$ cat config.mk
export PLATFORM = ihp-sg13g2
export DESIGN_NAME = alu181_seq
export DESIGN_NICKNAME = d
export VERILOG_FILES = /design/src/rtl/alu181_pkg.sv /design/src/rtl/alu181_slice.sv /design/src/rtl/alu181_seq.sv
export SDC_FILE = /design/constraint.sdc
export NUM_CORES = 1
export LEC_CHECK = 0
export ABC_AREA = 1
export BUFFER_PORTS_ARGS = -buffer_cell sg13g2_buf_2
export CAP_MARGIN = 20
export CORE_MARGIN = 20
export CORE_UTILIZATION = 43
export CTS_CLUSTER_DIAMETER = 120
export DETAILED_ROUTE_END_ITERATION = 16
export SLEW_MARGIN = 20
export SYNTH_ARGS = -nofsm -noshare
export SYNTH_HDL_FRONTEND = slang
export SYNTH_SLANG_ARGS = --single-unit
$ cat constraint.sdc
create_clock -name clk -period 1.55 [get_ports clk]
set_input_delay 0.0775 -clock clk [delete_from_list [all_inputs] [get_ports clk]]
set_output_delay 0.0775 -clock clk [all_outputs]
set_load 0.01 [all_outputs]
$ cat src/rtl/alu181_pkg.sv
// Shared types and constants for the slice-serial 74181-style ALU.
package alu181_pkg;

  typedef enum logic [1:0] {
    ST_IDLE = 2'd0,
    ST_RUN  = 2'd1,
    ST_DONE = 2'd2
  } state_e;

  // Common 74181 function codes (FN_SUB with m=0, FN_XOR with m=1 share a code)
  localparam logic [3:0] FN_ADD   = 4'b1001;
  localparam logic [3:0] FN_SUB   = 4'b0110;
  localparam logic [3:0] FN_XOR   = 4'b0110;
  localparam logic [3:0] FN_AND   = 4'b1011;
  localparam logic [3:0] FN_OR    = 4'b1110;
  localparam logic [3:0] FN_PASSA = 4'b1111;

  // Step counter width; at least one bit even when a single step suffices
  function automatic int unsigned step_width(input int unsigned n);
    return (n > 1) ? $clog2(n) : 1;
  endfunction

endpackage

$ cat src/rtl/alu181_slice.sv
// Combinational 4-bit 74181 equivalent, active-high data, active-low carry.
module alu181_slice (
  input  logic [3:0] a,
  input  logic [3:0] b,
  input  logic [3:0] s,
  input  logic       m,
  input  logic       cin_n,
  output logic [3:0] f,
  output logic       cout_n
);

  logic [3:0] x;
  logic [3:0] y;
  logic [4:0] sum;

  // The arithmetic result is x + y + carry; the logic result is ~(x ^ y),
  // which reproduces the full 74181 logic table from the same two terms.
  always_comb begin
    x   = a | (b & {4{s[0]}}) | (~b & {4{s[1]}});
    y   = (a & ~b & {4{s[2]}}) | (a & b & {4{s[3]}});
    sum = {1'b0, x} + {1'b0, y} + {4'b0000, ~cin_n};
    if (m) begin
      f      = ~(x ^ y);
      cout_n = 1'b1;
    end else begin
      f      = sum[3:0];
      cout_n = ~sum[4];
    end
  end

endmodule

$ cat src/rtl/alu181_seq.sv
// Slice-serial WIDTH-bit 74181 ALU with valid/ready handshakes on both sides.
module alu181_seq
  import alu181_pkg::*;
#(
  parameter int unsigned WIDTH            = 16,
  parameter int unsigned SLICES_PER_CYCLE = 1
) (
  input  logic             clk,
  input  logic             rst,
  input  logic             start_valid,
  output logic             start_ready,
  input  logic [WIDTH-1:0] a,
  input  logic [WIDTH-1:0] b,
  input  logic [3:0]       s,
  input  logic             m,
  input  logic             cin_n,
  output logic             res_valid,
  input  logic             res_ready,
  output logic [WIDTH-1:0] f,
  output logic             cout_n,
  output logic             aeqb,
  output logic             zero
);

  localparam int unsigned SPC    = SLICES_PER_CYCLE;
  localparam int unsigned CW     = 4 * SPC;
  localparam int unsigned NSTEP  = WIDTH / CW;
  localparam int unsigned STEP_W = step_width(NSTEP);
  localparam logic [STEP_W-1:0] LAST_STEP  = STEP_W'(NSTEP - 1);
  localparam logic [WIDTH-1:0]  CHUNK_MASK = WIDTH'({CW{1'b1}});

  state_e            state_q, state_d;
  logic [STEP_W-1:0] step_q, step_d;
  logic [WIDTH-1:0]  a_q, a_d;
  logic [WIDTH-1:0]  b_q, b_d;
  logic [WIDTH-1:0]  f_q, f_d;
  logic [3:0]        s_q, s_d;
  logic              m_q, m_d;
  logic              carry_q, carry_d;
  logic              res_valid_q, res_valid_d;

  logic [31:0]       shamt;
  logic [CW-1:0]     a_sh;
  logic [CW-1:0]     b_sh;
  logic [CW-1:0]     chunk_f;
  logic [SPC:0]      chain;

  // Bring the slices selected by the step index down to bit 0
  always_comb begin
    shamt = 32'(step_q) * CW;
    a_sh  = CW'(a_q >> shamt);
    b_sh  = CW'(b_q >> shamt);
  end

  assign chain[0] = carry_q;

  for (genvar i = 0; i < SPC; i++) begin : g_slice
    alu181_slice u_slice (
      .a      (a_sh[4*i +: 4]),
      .b      (b_sh[4*i +: 4]),
      .s      (s_q),
      .m      (m_q),
      .cin_n  (chain[i]),
      .f      (chunk_f[4*i +: 4]),
      .cout_n (chain[i+1])
    );
  end

  // Next-state, operand capture and per-step result merge
  always_comb begin
    state_d     = state_q;
    step_d      = step_q;
    a_d         = a_q;
    b_d         = b_q;
    f_d         = f_q;
    s_d         = s_q;
    m_d         = m_q;
    carry_d     = carry_q;
    res_valid_d = res_valid_q;
    unique case (state_q)
      ST_IDLE: begin
        if (start_valid) begin
          a_d     = a;
          b_d     = b;
          s_d     = s;
          m_d     = m;
          carry_d = cin_n;
          step_d  = '0;
          f_d     = '0;
          state_d = ST_RUN;
        end
      end
      ST_RUN: begin
        f_d     = (f_q & ~(CHUNK_MASK << shamt)) | (WIDTH'(chunk_f) << shamt);
        carry_d = chain[SPC];
        step_d  = step_q + STEP_W'(1);
        if (step_q == LAST_STEP) begin
          step_d      = '0;
          state_d     = ST_DONE;
          res_valid_d = 1'b1;
        end
      end
      ST_DONE: begin
        if (res_ready) begin
          state_d     = ST_IDLE;
          res_valid_d = 1'b0;
        end
      end
      default: begin
        state_d     = ST_IDLE;
        res_valid_d = 1'b0;
      end
    endcase
  end

  // State registers with synchronous reset
  always_ff @(posedge clk) begin
    if (rst) begin
      state_q     <= ST_IDLE;
      step_q      <= '0;
      a_q         <= '0;
      b_q         <= '0;
      f_q         <= '0;
      s_q         <= '0;
      m_q         <= 1'b0;
      carry_q     <= 1'b1;
      res_valid_q <= 1'b0;
    end else begin
      state_q     <= state_d;
      step_q      <= step_d;
      a_q         <= a_d;
      b_q         <= b_d;
      f_q         <= f_d;
      s_q         <= s_d;
      m_q         <= m_d;
      carry_q     <= carry_d;
      res_valid_q <= res_valid_d;
    end
  end

  assign start_ready = (state_q == ST_IDLE) && !rst;
  assign res_valid   = res_valid_q;
  assign f           = f_q;
  assign cout_n      = carry_q;
  assign aeqb        = &f_q;
  assign zero        = ~|f_q;

endmodule

# Word level (Yosys, flattened, before mapping)
# Index checks and enable logic that the tools add are counted.
# word_totals
reg_bits	59
in_bits	42
output_inout_bits	21
# op_classes
add_sub_neg	3
n_eq_ne	6
shift	4
mux	16
bitwise_logic	18
reduce_logical	11
# op_table
operator	count
16-bit one-hot mux with 2 select lines	1
16-bit by 4-bit >> shifter with 4-bit output	2
4-bit AND	6
16-bit AND	1
16-bit 2-to-1 mux	1
16-bit NOT	1
16-bit bitwise OR	1
16-bit AND reduction	1
16-bit OR reduction	1
4-bit by 4-bit left shift with 16-bit output	1
4-bit by 4-bit left shift with 16-bit output (first input constant)	1
4-bit bitwise OR	3
2-bit 2-to-1 mux	5
4-bit NOT	2
2-bit != test (second input constant)	3
2-bit one-hot mux with 3 select lines	1
3-bit AND reduction	2
4-bit by 4-bit adder with 5-bit output	1
5-bit by 1-bit adder with 5-bit output	1
2-bit equality test (second input constant)	2
1-bit 2-to-1 mux	4
4-bit 2-to-1 mux	1
2-bit one-hot mux with 2 select lines	1
2-bit AND reduction	2
10 further kinds	13

# Logic depth before layout (Yosys ltp)
# Gate-level depths: netlist of the first run.
# depth
word_depth	11
mapped_depth	19

# Cells and area by module
# From an unflattened synthesis of the first run, not the netlist that was laid out.
# hier_totals
cells_unflattened	407
area_unflattened_um2	5885.4
# modules_own_cells
mod	n_inst	cells_per_inst	area_per_inst_um2
alu181_seq	1	357	5439.0
alu181_slice	1	50	446.3

# Least setup slack after synthesis of the first run
# OpenSTA, ideal clock, no wires.
# synth_timing
path_kind	reg-to-reg
startpoint	register step_q[0]
endpoint	register f_q[11], in the netlist f[11]
setup_time_ps	121
arrival_ps	1272
t_required_ps	1429
path_slack_ps	157
stages_incl_launch_ff	17
cell_sequence	dfrbpq_1 > buf_16 > nor2_2 > nand2_2 > nand2_2 > nor2_2 > nand2_2 > nand3_1 > nand2_2 > nand2_2 > nand2_2 > nand2_2 > nand2_2 > nand4_1 > nand3_1 > nand2_1 > a21oi_2
# synth_between
elab_chain_cells	11
word_cells_on_any_way	23
cone_classes	2 x add/sub; 4 x shift; 2 x mux; 15 x bitwise
# synth_rtl
item	line_no	text
start: declaration	alu181_seq.sv:33	logic [STEP_W-1:0] step_q, step_d;
start signal: assignment	alu181_seq.sv:130	step_q <= step_d;
16-bit by 4-bit >> shifter with 4-bit output	alu181_seq.sv:52	b_sh = CW'(b_q >> shamt);
4-bit NOT	alu181_slice.sv:19, alu181_slice.sv:20	
4-bit AND (2 in series)	alu181_slice.sv:20	y = (a & ~b & {4{s[2]}}) | (a & b & {4{s[3]}});
4-bit bitwise OR	alu181_slice.sv:20	
4-bit by 4-bit adder with 5-bit output or 4-bit XOR (tied branches)	alu181_slice.sv:21, alu181_slice.sv:23	
5-bit by 1-bit adder with 5-bit output or 4-bit NOT (tied branches)	alu181_slice.sv:21, alu181_slice.sv:23	
4-bit 2-to-1 mux	alu181_slice.sv:22	if (m) begin
4-bit by 4-bit left shift with 16-bit output	alu181_seq.sv:94	f_d = (f_q & ~(CHUNK_MASK << shamt)) | (WIDTH'(chunk_f) << shamt);
16-bit bitwise OR *	alu181_seq.sv:94	
16-bit one-hot mux with 2 select lines *	alu181_seq.sv:80	unique case (state_q)
end signal: assignment	alu181_seq.sv:123	f_q <= '0;
end signal: assignment	alu181_seq.sv:133	f_q <= f_d;
end: declaration	alu181_seq.sv:36	logic [WIDTH-1:0] f_q, f_d;
# Every way passes the cells marked *; elsewhere a longest branch is shown, timed or not.
# A chain may end at the register's enable or synchronous reset.

# Worst setup path after layout of the first run
# layout_timing
startpoint	register step_q[0]
endpoint	register f_q[2], in the netlist f[2]
# The elaborated chain is that of the path after synthesis.

==> impl_metrics.toml, run 1 <==
[status]
status = "complete, but fails checks"
violations = "fanout limit, setup timing"

[floorplanning]
num_io_pins = 63
die_width_um = 157
initial_core_util_pct = 44.5
dieArea_sq_um = 24600
core-area_sq_um = 13200
n_tap_cell = 0
die_y_um = 157
rows = 30

[synthesis]
synth.avg_cell_area_sq_um = 14.6
synthSimpleGateAreaFrac_pct = 16.8
synth-compound-area-share_pct = 22.2
yosys.area.top_type_share_pct = 49.3
ys.flop_type = "dfrbpq_1"
synth-seq-area-share_pct = 49.3
synth_comb_area_leader = "compound AO/OA/AOI/OAI gates"
synth_mux_area_share_pct = 0
synth_area_leaders = "dfrbpq_1 49%, a21oi_1 10%, o21ai_1 9.4%, inv_1 6.1%, nand2_1 4.6%"
synth_xor_area_share_pct = 0.743
synth.largest_area_cell = "dfrbpq_1"
netlist_instances = 401
synth_warnings = 1
synth_area_sq_um = 5860
ys_ff_latch = 59
synth.distinct_cells = 29

[finish]
fillers = 725
final_area_sq_um = 8210
final_layout_size_suffix_gt1_share_pct = 20.3
multi_input_area_sq_um = 2350
synthToLayoutAreaGrowth_pct = 40.0
nNetsFinal = 666
n_antenna_cell = 0
area.sequential_sq_um = 2890

[cts]
cts_inserted_buffers = 17
ctsHtreeMaxLevel = 4
cts-root-buf = "buf_4"
clock_path_buffers = 2
cts.clk_slew.worst_paths_ns = 0.03
cts_sinks = 59
clk_latency_ns = 0.33
cts_tree = "built"

[pwr]
ir_drop_v = 0.00797
cellLeakagePower_nw = 356
p_switching_mw = 0.804
pwr-share-clk_pct = 30.6
seqPwrFrac_pct = 55.2
netSwitchingFraction_pct = 20.0
internal_power_mw = 3.22
p_per_area_nw_per_um2 = 490
combPwrFrac_pct = 14.1

[route]
drc = 0
first_iter_violations = 165
ant_nets = 0
vias = 3274
wirelength_um = 13200
viasPerCell = 5.22
first_pass_iters = 4
avgRoutedWirePerCell_um = 21.1

[worst_setup_path]
worstPathRequired_ns = 1.75
critical_path_arrival_ns = 1.76
cp_max_fo = 5
worstSetupPathType = "flop to flop"
start_kind = "flop"
setup.worst_path.end_class = "flop"

[timing]
period_share_pct = 101
slew_violations = 0
finalCriticalPeriod_ns = 1.56
max_freq_mhz = 641
hold_viol = 0
setup-violations-final = 3
skew_ns = 0.00412
tightest_slew_ns = 0.297
rsz0062_at_grt = "yes"
setup_ws_ns = -0.00947
drv_fanout = 1
worst_slew_margin_rel_pct = 88.2

[global_route]
grt_util_all_layers_pct = 7.47
grt_pass1_vias = 3259
antenna_found_initial = 0
grt_pass1_wl_um = 20400
grt.overflow.total = 0
grt_max_degree = 17

[placement]
hpwl_um = 9810
dpl_cell_area_sq_um = 7000
pre_cts_slack_ns = -0.0620
gp_congestion = 0.508
port_buffers = 62

[min_path]
min_path_type = "input port to flop"

[job]
cap_violations = 0
-- sequential cells by signal (all words and copies together), names as in the netlist --
signal	count
b_q	16
res_valid	1
step_q	2
cout_n	1
s_q	4
state_q	2
f	16
a_q	16
m_q	1
-- placed cells by master, fill, tap and decap left out, types with 5 or more instances in the layout --
master | Yosys | routed
tiehi | 1 | 59
nor2_2 | 4 | 5
buf_1 | 12 | 52
dfrbpq_1 | 59 | 57
nor3_1 | 6 | 6
nand2_1 | 37 | 34
nand4_1 | 7 | 7
nand2_2 | 14 | 17
nor2_1 | 21 | 20
buf_8 | 1 | 18
o21ai_1 | 61 | 61
inv_1 | 66 | 68
a21oi_1 | 65 | 64
buf_2 | 0 | 69
nand3_1 | 12 | 12
a22oi_1 | 8 | 8
a21oi_2 | 4 | 5
dlygate4sd3_1 | 0 | 39
-- worst paths after layout --
path / slack (ns) / from / cells past startpoint / end
worst min register to register: 0.29 / b_q[14]$_SDFFE_PP0P_ / 2 / b_q[14]$_SDFFE_PP0P_
worst min-delay path: 0.02 / cin_n / 5 / cout_n$_SDFFE_PP1P_
worst max-delay path: -0.009 / step_q[0]$_SDFFE_PP0P_ / 15 / f[2]$_SDFFE_PP0P_
worst max register to register: -0.009 / step_q[0]$_SDFFE_PP0P_ / 15 / f[2]$_SDFFE_PP0P_
-- worst max-delay path, stage by stage, from the launching register on --
cell      delay (ns)
dfrbpq_2        0.25
buf_8           0.10
nand3_1         0.12
nand2_1         0.09
nor2_2          0.05
nand2_2         0.03
nand3_1         0.13
nand2_2         0.07
nand2_2         0.05
nand2_2         0.03
nand2_2         0.06
nor2_2          0.06
xor2_1          0.10
buf_2           0.13
o21ai_1         0.08
a21oi_1         0.08
-- through the flow --
step	std cells	total power, mW	utilization (%)	TNS (ns)	hold WS [ns]
after floorplan	459	2.53	-	0	0.130
after global placement	555	2.70	53.2	-0.000828	0.279
after CTS	619	4.01	61.4	0	0.0159
after global routing	627	4.17	62.3	-0.806	0.0427
after detailed placement	555	2.71	53.2	-0.292	0.282
final	627	4.02	62.3	-0.0216	0.0211
-- area by class of cell --
type | instances | share of cell area, %
Sequential cell | 59 | 35.2
Timing Repair Buffer | 163 | 20.7
Clock inverter | 5 | 0.331
Multi-Input combinational cell | 255 | 28.6
Inverter | 69 | 5.06
Clock buffer | 17 | 4.77
Tie cell | 59 | 5.22
-- metal layers --
metal   vias up  wire length, um  track usage (%)
Metal5        -                0                0
Metal2     1439             7270             20.1
Metal4        0              447            0.208
Metal3       65             5500             10.7
Metal1     1770                -                -
-- what timing repair did --
item,4_1_cts,5_1_grt
gates resized for setup,3,16
hold endpoints to repair,39,0
pin swaps,1,14
setup buffers,3,8
setup endpoints to repair,13,14
hold buffers,39,0
-- cell usage after synthesis, types with 2 or more instances --
cell / n
buf_1: 12
nor3_1: 6
a22oi_1: 8
nand2b_1: 4
nor2_2: 4
inv_8: 2
nor4_1: 3
nor2_1: 21
inv_1: 66
xor2_1: 2
nand2_1: 37
nand4_1: 7
dfrbpq_1: 59
nand2_2: 14
buf_16: 2
o21ai_1: 61
a21oi_2: 4
and2_1: 3
a21oi_1: 65
nand3_1: 12
-- power by group through the flow --
stage | logic [mW] | registers [mW] | clock network, mW
finish | 0.569 | 2.22 | 1.23
global route | 0.627 | 2.23 | 1.31
CTS | 0.534 | 2.22 | 1.26
detailed placement | 0.469 | 2.24 | 0
global placement | 0.463 | 2.24 | 0
floorplan | 0.307 | 2.23 | 0
-- cells by family (layout without fill, tap and decap cells) --
group	after synthesis	in the layout
DFF	59	59
and+or+nand+nor	113	113
xor gates and xnor gates	3	3
AOI/OAI and AO/OA	139	139
buffers and inverters	86	254
other	1	59
Power figures use the tool's default switching activity.
==> run 2: changes to the inputs <==
--- a/config.mk
+++ b/config.mk
@@ -6,7 +6,7 @@
 export NUM_CORES = 1
 export LEC_CHECK = 0
 export ABC_AREA = 1
-export BUFFER_PORTS_ARGS = -buffer_cell sg13g2_buf_2
+export BUFFER_PORTS_ARGS = -buffer_cell sg13g2_buf_4
 export CAP_MARGIN = 20
 export CORE_MARGIN = 20
 export CORE_UTILIZATION = 43
==> impl_metrics.toml, run 2 (synthesized netlist as in run 1, its figures left out) <==
[timing]
slew_violations = 0
max_freq_mhz = 639
worst_slew_margin_rel_pct = 83.8
setup_ws_ns = -0.0139
drv_fanout = 1
tightest_slew_ns = 0.405
finalCriticalPeriod_ns = 1.56
setup-violations-final = 7
hold_viol = 0
period_share_pct = 101
skew_ns = 0.00466
rsz0062_at_grt = "yes"

[placement]
dpl_cell_area_sq_um = 7310
hpwl_um = 10300
port_buffers = 62
pre_cts_slack_ns = -0.0953
gp_congestion = 0.508

[route]
first_iter_violations = 229
avgRoutedWirePerCell_um = 21.3
first_pass_iters = 4
viasPerCell = 5.25
vias = 3322
metal3_length_um = 5500
ant_nets = 0
wirelength_um = 13500
wl_metal4_um = 615
top_layer = "Metal4"
wl_metal2_um = 7340
drc = 0

[status]
violations = "fanout limit, setup timing"
status = "complete, but fails checks"

[cts]
cts.clk_slew.worst_paths_ns = 0.03
ctsHtreeMaxLevel = 4
cts_sinks = 59
clk_latency_ns = 0.34
cts-root-buf = "buf_4"
cts_inserted_buffers = 17
cts_tree = "built"
clock_path_buffers = 2

[global_route]
grt_util_all_layers_pct = 7.73
grt.overflow.total = 0
antenna_found_initial = 0
grt_pass1_vias = 3481
grt_pass1_wl_um = 21300
grt_max_degree = 17

[min_path]
hold_depth = 5
hold_start = "cin_n"
hold_path_end = "cout_n$_SDFFE_PP1P_"
min_path_type = "input port to flop"

[finish]
area.sequential_sq_um = 2890
nNetsFinal = 672
layout_commonest_cell = "inv_1"
multi_input_area_sq_um = 2380
n_antenna_cell = 0
final_cell_mix = "69 x inv_1, 64 x buf_4, 61 x o21ai_1, 61 x a21oi_1, 59 x tiehi"
final_layout_size_suffix_gt1_share_pct = 20.9
synthToLayoutAreaGrowth_pct = 47.6
fillers = 660
final_area_sq_um = 8650

[floorplanning]
num_io_pins = 63
core-area_sq_um = 13200
n_tap_cell = 0
rows = 30
die_y_um = 157
initial_core_util_pct = 44.5
dieArea_sq_um = 24600
die_width_um = 157

[worst_setup_path]
worstPathRequired_ns = 1.76
critical_path_arrival_ns = 1.77
crit_path_max_incr_delay_ns = 0.25
cpMostUsedCell = "nand2_2"
worstSetupPathType = "flop to flop"
reg2regPathDepth = 15
setup.worst_path.end_class = "flop"
cp_max_fo = 5
rrSetupSlack_ns = -0.01
r2r-start = "step_q[0]$_SDFFE_PP0P_"
cp_slowest_cell = "dfrbpq_2"
crit_chain = "buf_8, nand3_1, nand2_1, nor2_2, nand2_2, nand3_1, nand2_2, nand2_2, nand2_2, nand2_2, nor2_2, xor2_1, buf_2, o21ai_1, a21oi_1"
path_delay_family = "simple AND/OR/NAND/NOR gates"
path_buf_inv = 2
start_kind = "flop"
timing.rr.end = "f[6]$_SDFFE_PP0P_"

[pwr]
ir_drop_v = 0.00621
cellLeakagePower_nw = 348
p_total_mw = 4.07
p_per_area_nw_per_um2 = 470

[job]
cap_violations = 0
[run 2: cell types whose count changed in the layout (fill, tap and decap cells not counted), sizes merged]
| cell | previous run | this run |
|---|---|---|
| buf | 141 | 146 |
| dlygate4sd3 | 39 | 40 |
[run 2: how the worst max path moves through the flow]
stage	startpoint	end	slack, ns	cells after the start
global placement	step_q[1]$_SDFFE_PP0P_	f[6]$_SDFFE_PP0P_	-0.03	14
floorplan	step_q[0]$_SDFFE_PP0P_	f[11]$_SDFFE_PP0P_	0.16	16
detailed placement	step_q[1]$_SDFFE_PP0P_	f[6]$_SDFFE_PP0P_	-0.1	15
finish	step_q[0]$_SDFFE_PP0P_	f[6]$_SDFFE_PP0P_	-0.01	15
CTS	step_q[0]$_SDFFE_PP0P_	f[6]$_SDFFE_PP0P_	0.005	13
global route	step_q[0]$_SDFFE_PP0P_	f[6]$_SDFFE_PP0P_	-0.12	11
[run 2: layout make-up]
type                       instances  share of cell area (%)
clock buffer                      17                    4.53
inverter                          69                    4.74
tie                               59                    4.95
clock inverter                     5                   0.314
sequential                        59                    33.4
timing repair buffer             169                    24.5
multi-input combinational        255                    27.5
[run 2: timing repair]
| action | 4_1_cts | 5_1_grt |
|---|---|---|
| setup endpoints to repair | 12 | 15 |
| resized for setup | 7 | 12 |
| endpoints found under the hold margin | 40 | 0 |
| setup buffers | 9 | 12 |
| hold buffers | 40 | 0 |
| pin swaps | 4 | 13 |
| cloned | 0 | 0 |
[run 2: power by group]
group | switching [mW] | internal, mW
clock network | 0.438 | 0.786
registers | 0.0469 | 2.18
logic | 0.319 | 0.300
total | 0.804 | 3.26
[run 2: stage by stage]
stage / std cells / hold slack, ns / TNS [ns] / utilization, %
floorplan: 459 / 0.130 / 0 / -
finish: 633 / 0.0152 / -0.0524 / 65.7
detailed placement: 550 / 0.284 / -0.820 / 55.5
global route: 633 / 0.0151 / -1.09 / 65.7
CTS: 621 / 0.0102 / 0 / 64.7
global placement: 550 / 0.280 / -0.0797 / 55.5
[run 2: tightest hold or removal path: cells and delay by family]
family	cells	cell delay, ns
AOI/OAI and AO/OA	1	0.06
and+or+nand+nor	2	0.08
buffers and inverters	2	0.08
[run 2: per-layer routing]
| metal | up-vias | global-route usage [%] |
|---|---|---|
| Metal1 | 1783 | - |
| Metal2 | 1453 | 21.0 |
| Metal3 | 86 | 11.1 |
| Metal4 | 0 | 0 |
| Metal5 | - | 0 |
==> run 3: changes to the inputs <==
--- a/config.mk
+++ b/config.mk
@@ -12,6 +12,7 @@
 export CORE_UTILIZATION = 43
 export CTS_CLUSTER_DIAMETER = 120
 export DETAILED_ROUTE_END_ITERATION = 16
+export GPL_TIMING_DRIVEN = 0
 export SLEW_MARGIN = 20
 export SYNTH_ARGS = -nofsm -noshare
 export SYNTH_HDL_FRONTEND = slang
==> impl_metrics.toml, run 3 (synthesized netlist as in run 1, its figures left out) <==
[timing]
whs_ns = 0.0260
hold_viol = 0
worst_slew_margin_rel_pct = 86.7
period_share_pct = 104
slew_violations = 0
skew_ns = 0.00337
drv_fanout = 1
setup-tns-final_ns = -0.245
max_freq_mhz = 623
finalCriticalPeriod_ns = 1.61
setup-violations-final = 9
setup_ws_ns = -0.0557
rsz0062_at_grt = "yes"
tightest_slew_ns = 0.333

[placement]
port_buffers = 62
dpl_cell_area_sq_um = 7310
gp_congestion = 0.513
pre_cts_slack_ns = -0.369
dp.cells = 538
hpwl_um = 10600

[worst_setup_path]
start_kind = "flop"
cp_max_fo = 8
r2r-start = "step_q[0]$_SDFFE_PP0P_"
worstSetupPathType = "flop to flop"
startpoint = "step_q[0]$_SDFFE_PP0P_"
critical_path_arrival_ns = 1.81
setup.worst_path.end_class = "flop"
worstPathRequired_ns = 1.76

[route]
first_pass_iters = 4
vias = 3390
metal3_length_um = 6010
wirelength_um = 14500
top_layer = "Metal5"
first_iter_violations = 146
ant_nets = 0
wl_metal2_um = 7860
avgRoutedWirePerCell_um = 22.9
drc = 0
wl_metal4_um = 628
viasPerCell = 5.36

[pwr]
internal_power_mw = 3.29
p_switching_mw = 0.846
ir_drop_v = 0.0153
seqPwrFrac_pct = 53.7
cellLeakagePower_nw = 346
combPwrFrac_pct = 16.3
pwr-share-clk_pct = 30.0
netSwitchingFraction_pct = 20.5
p_per_area_nw_per_um2 = 472

[finish]
final_cell_mix = "68 x inv_1, 64 x buf_4, 63 x a21oi_1"
fillers = 652
synthToLayoutAreaGrowth_pct = 49.4
final_layout_size_suffix_gt1_share_pct = 22.1
final_area_sq_um = 8760
final_cells = 633
layout_commonest_cell = "inv_1"
nNetsFinal = 672
n_antenna_cell = 0

[global_route]
grt_pass1_vias = 3404
grt_max_degree = 17
grt_pass1_wl_um = 22100
grt.overflow.total = 0
antenna_found_initial = 0
grt_util_all_layers_pct = 8.29

[job]
cap_violations = 0

[cts]
clk_latency_ns = 0.33
cts_tree = "built"
ctsHtreeMaxLevel = 4
cts.clk_slew.worst_paths_ns = 0.03
clock_path_buffers = 2
cts_inserted_buffers = 17
cts_sinks = 59
cts-root-buf = "buf_4"

[floorplanning]
die_width_um = 157
rows = 30
core-area_sq_um = 13200
dieArea_sq_um = 24600
die_y_um = 157
n_tap_cell = 0
initial_core_util_pct = 44.5
num_io_pins = 63

[min_path]
hold_start = "cin_n"
min_path_type = "input port to flop"

[status]
status = "complete, but fails checks"
violations = "fanout limit, setup timing"
run 3: area by class of cell:
cell class	count	area, sq um	share of cell area (%)
Multi-Input combinational cell	255	2390	27.3
Clock inverter	5	27.2	0.311
Tie cell	59	428	4.89
Sequential cell	59	2890	33.0
Inverter	69	419	4.78
Timing Repair Buffer	153	2030	23.1
Buffer	16	185	2.11
Clock buffer	17	392	4.47
run 3: path summary, 6_finish.rpt:
check / endpoint / slack (ns) / depth (start not counted)
hold / removal: cout_n$_SDFFE_PP1P_ / 0.03 / 5
hold reg to reg: a_q[13]$_SDFFE_PP0P_ / 0.29 / 2
setup reg to reg: f[11]$_SDFFE_PP0P_ / -0.06 / 14
setup / recovery: f[11]$_SDFFE_PP0P_ / -0.06 / 14
run 3: worst max-delay path: stages, from the launching register on:
cell and delay [ns]:
dfrbpq_2 0.25, nor2_2 0.09, buf_8 0.09, inv_4 0.04, buf_16 0.07, nor2_1 0.04, nor3_2 0.16, a21oi_1 0.10
o21ai_1 0.06, and2_1 0.13, nand4_1 0.14, buf_2 0.13, nand3_1 0.04, nand2_1 0.06, a21oi_2 0.08
run 3: per-stage QoR:
step | power, mW | utilization (%)
final | 4.14 | 66.5
after CTS | 4.12 | 66.1
after global placement | 2.72 | 54.5
after detailed placement | 2.75 | 55.5
after global routing | 4.29 | 66.5
after floorplan | 2.53 | -
run 3: repair_timing:
| item | 4_1_cts | 5_1_grt |
|---|---|---|
| hold buffers | 39 | 0 |
| pin swaps | 18 | 25 |
| endpoints found under the setup margin | 15 | 16 |
| setup buffers | 28 | 10 |
| hold endpoints to repair | 43 | 0 |
| resized for setup | 18 | 15 |
run 3: power groups by stage:
stage	combinational (mW)	sequential (mW)	clock (mW)
global placement	0.487	2.23	0
global route	0.736	2.22	1.33
detailed placement	0.512	2.23	0
finish	0.674	2.22	1.24
floorplan	0.307	2.23	0
CTS	0.637	2.22	1.26
run 3: per-layer routing:
layer / vias to the layer above / track usage (%)
Metal4: 2 / 0.454
Metal3: 99 / 11.9
Metal5: - / 0
Metal2: 1512 / 22.0
Metal1: 1777 / -
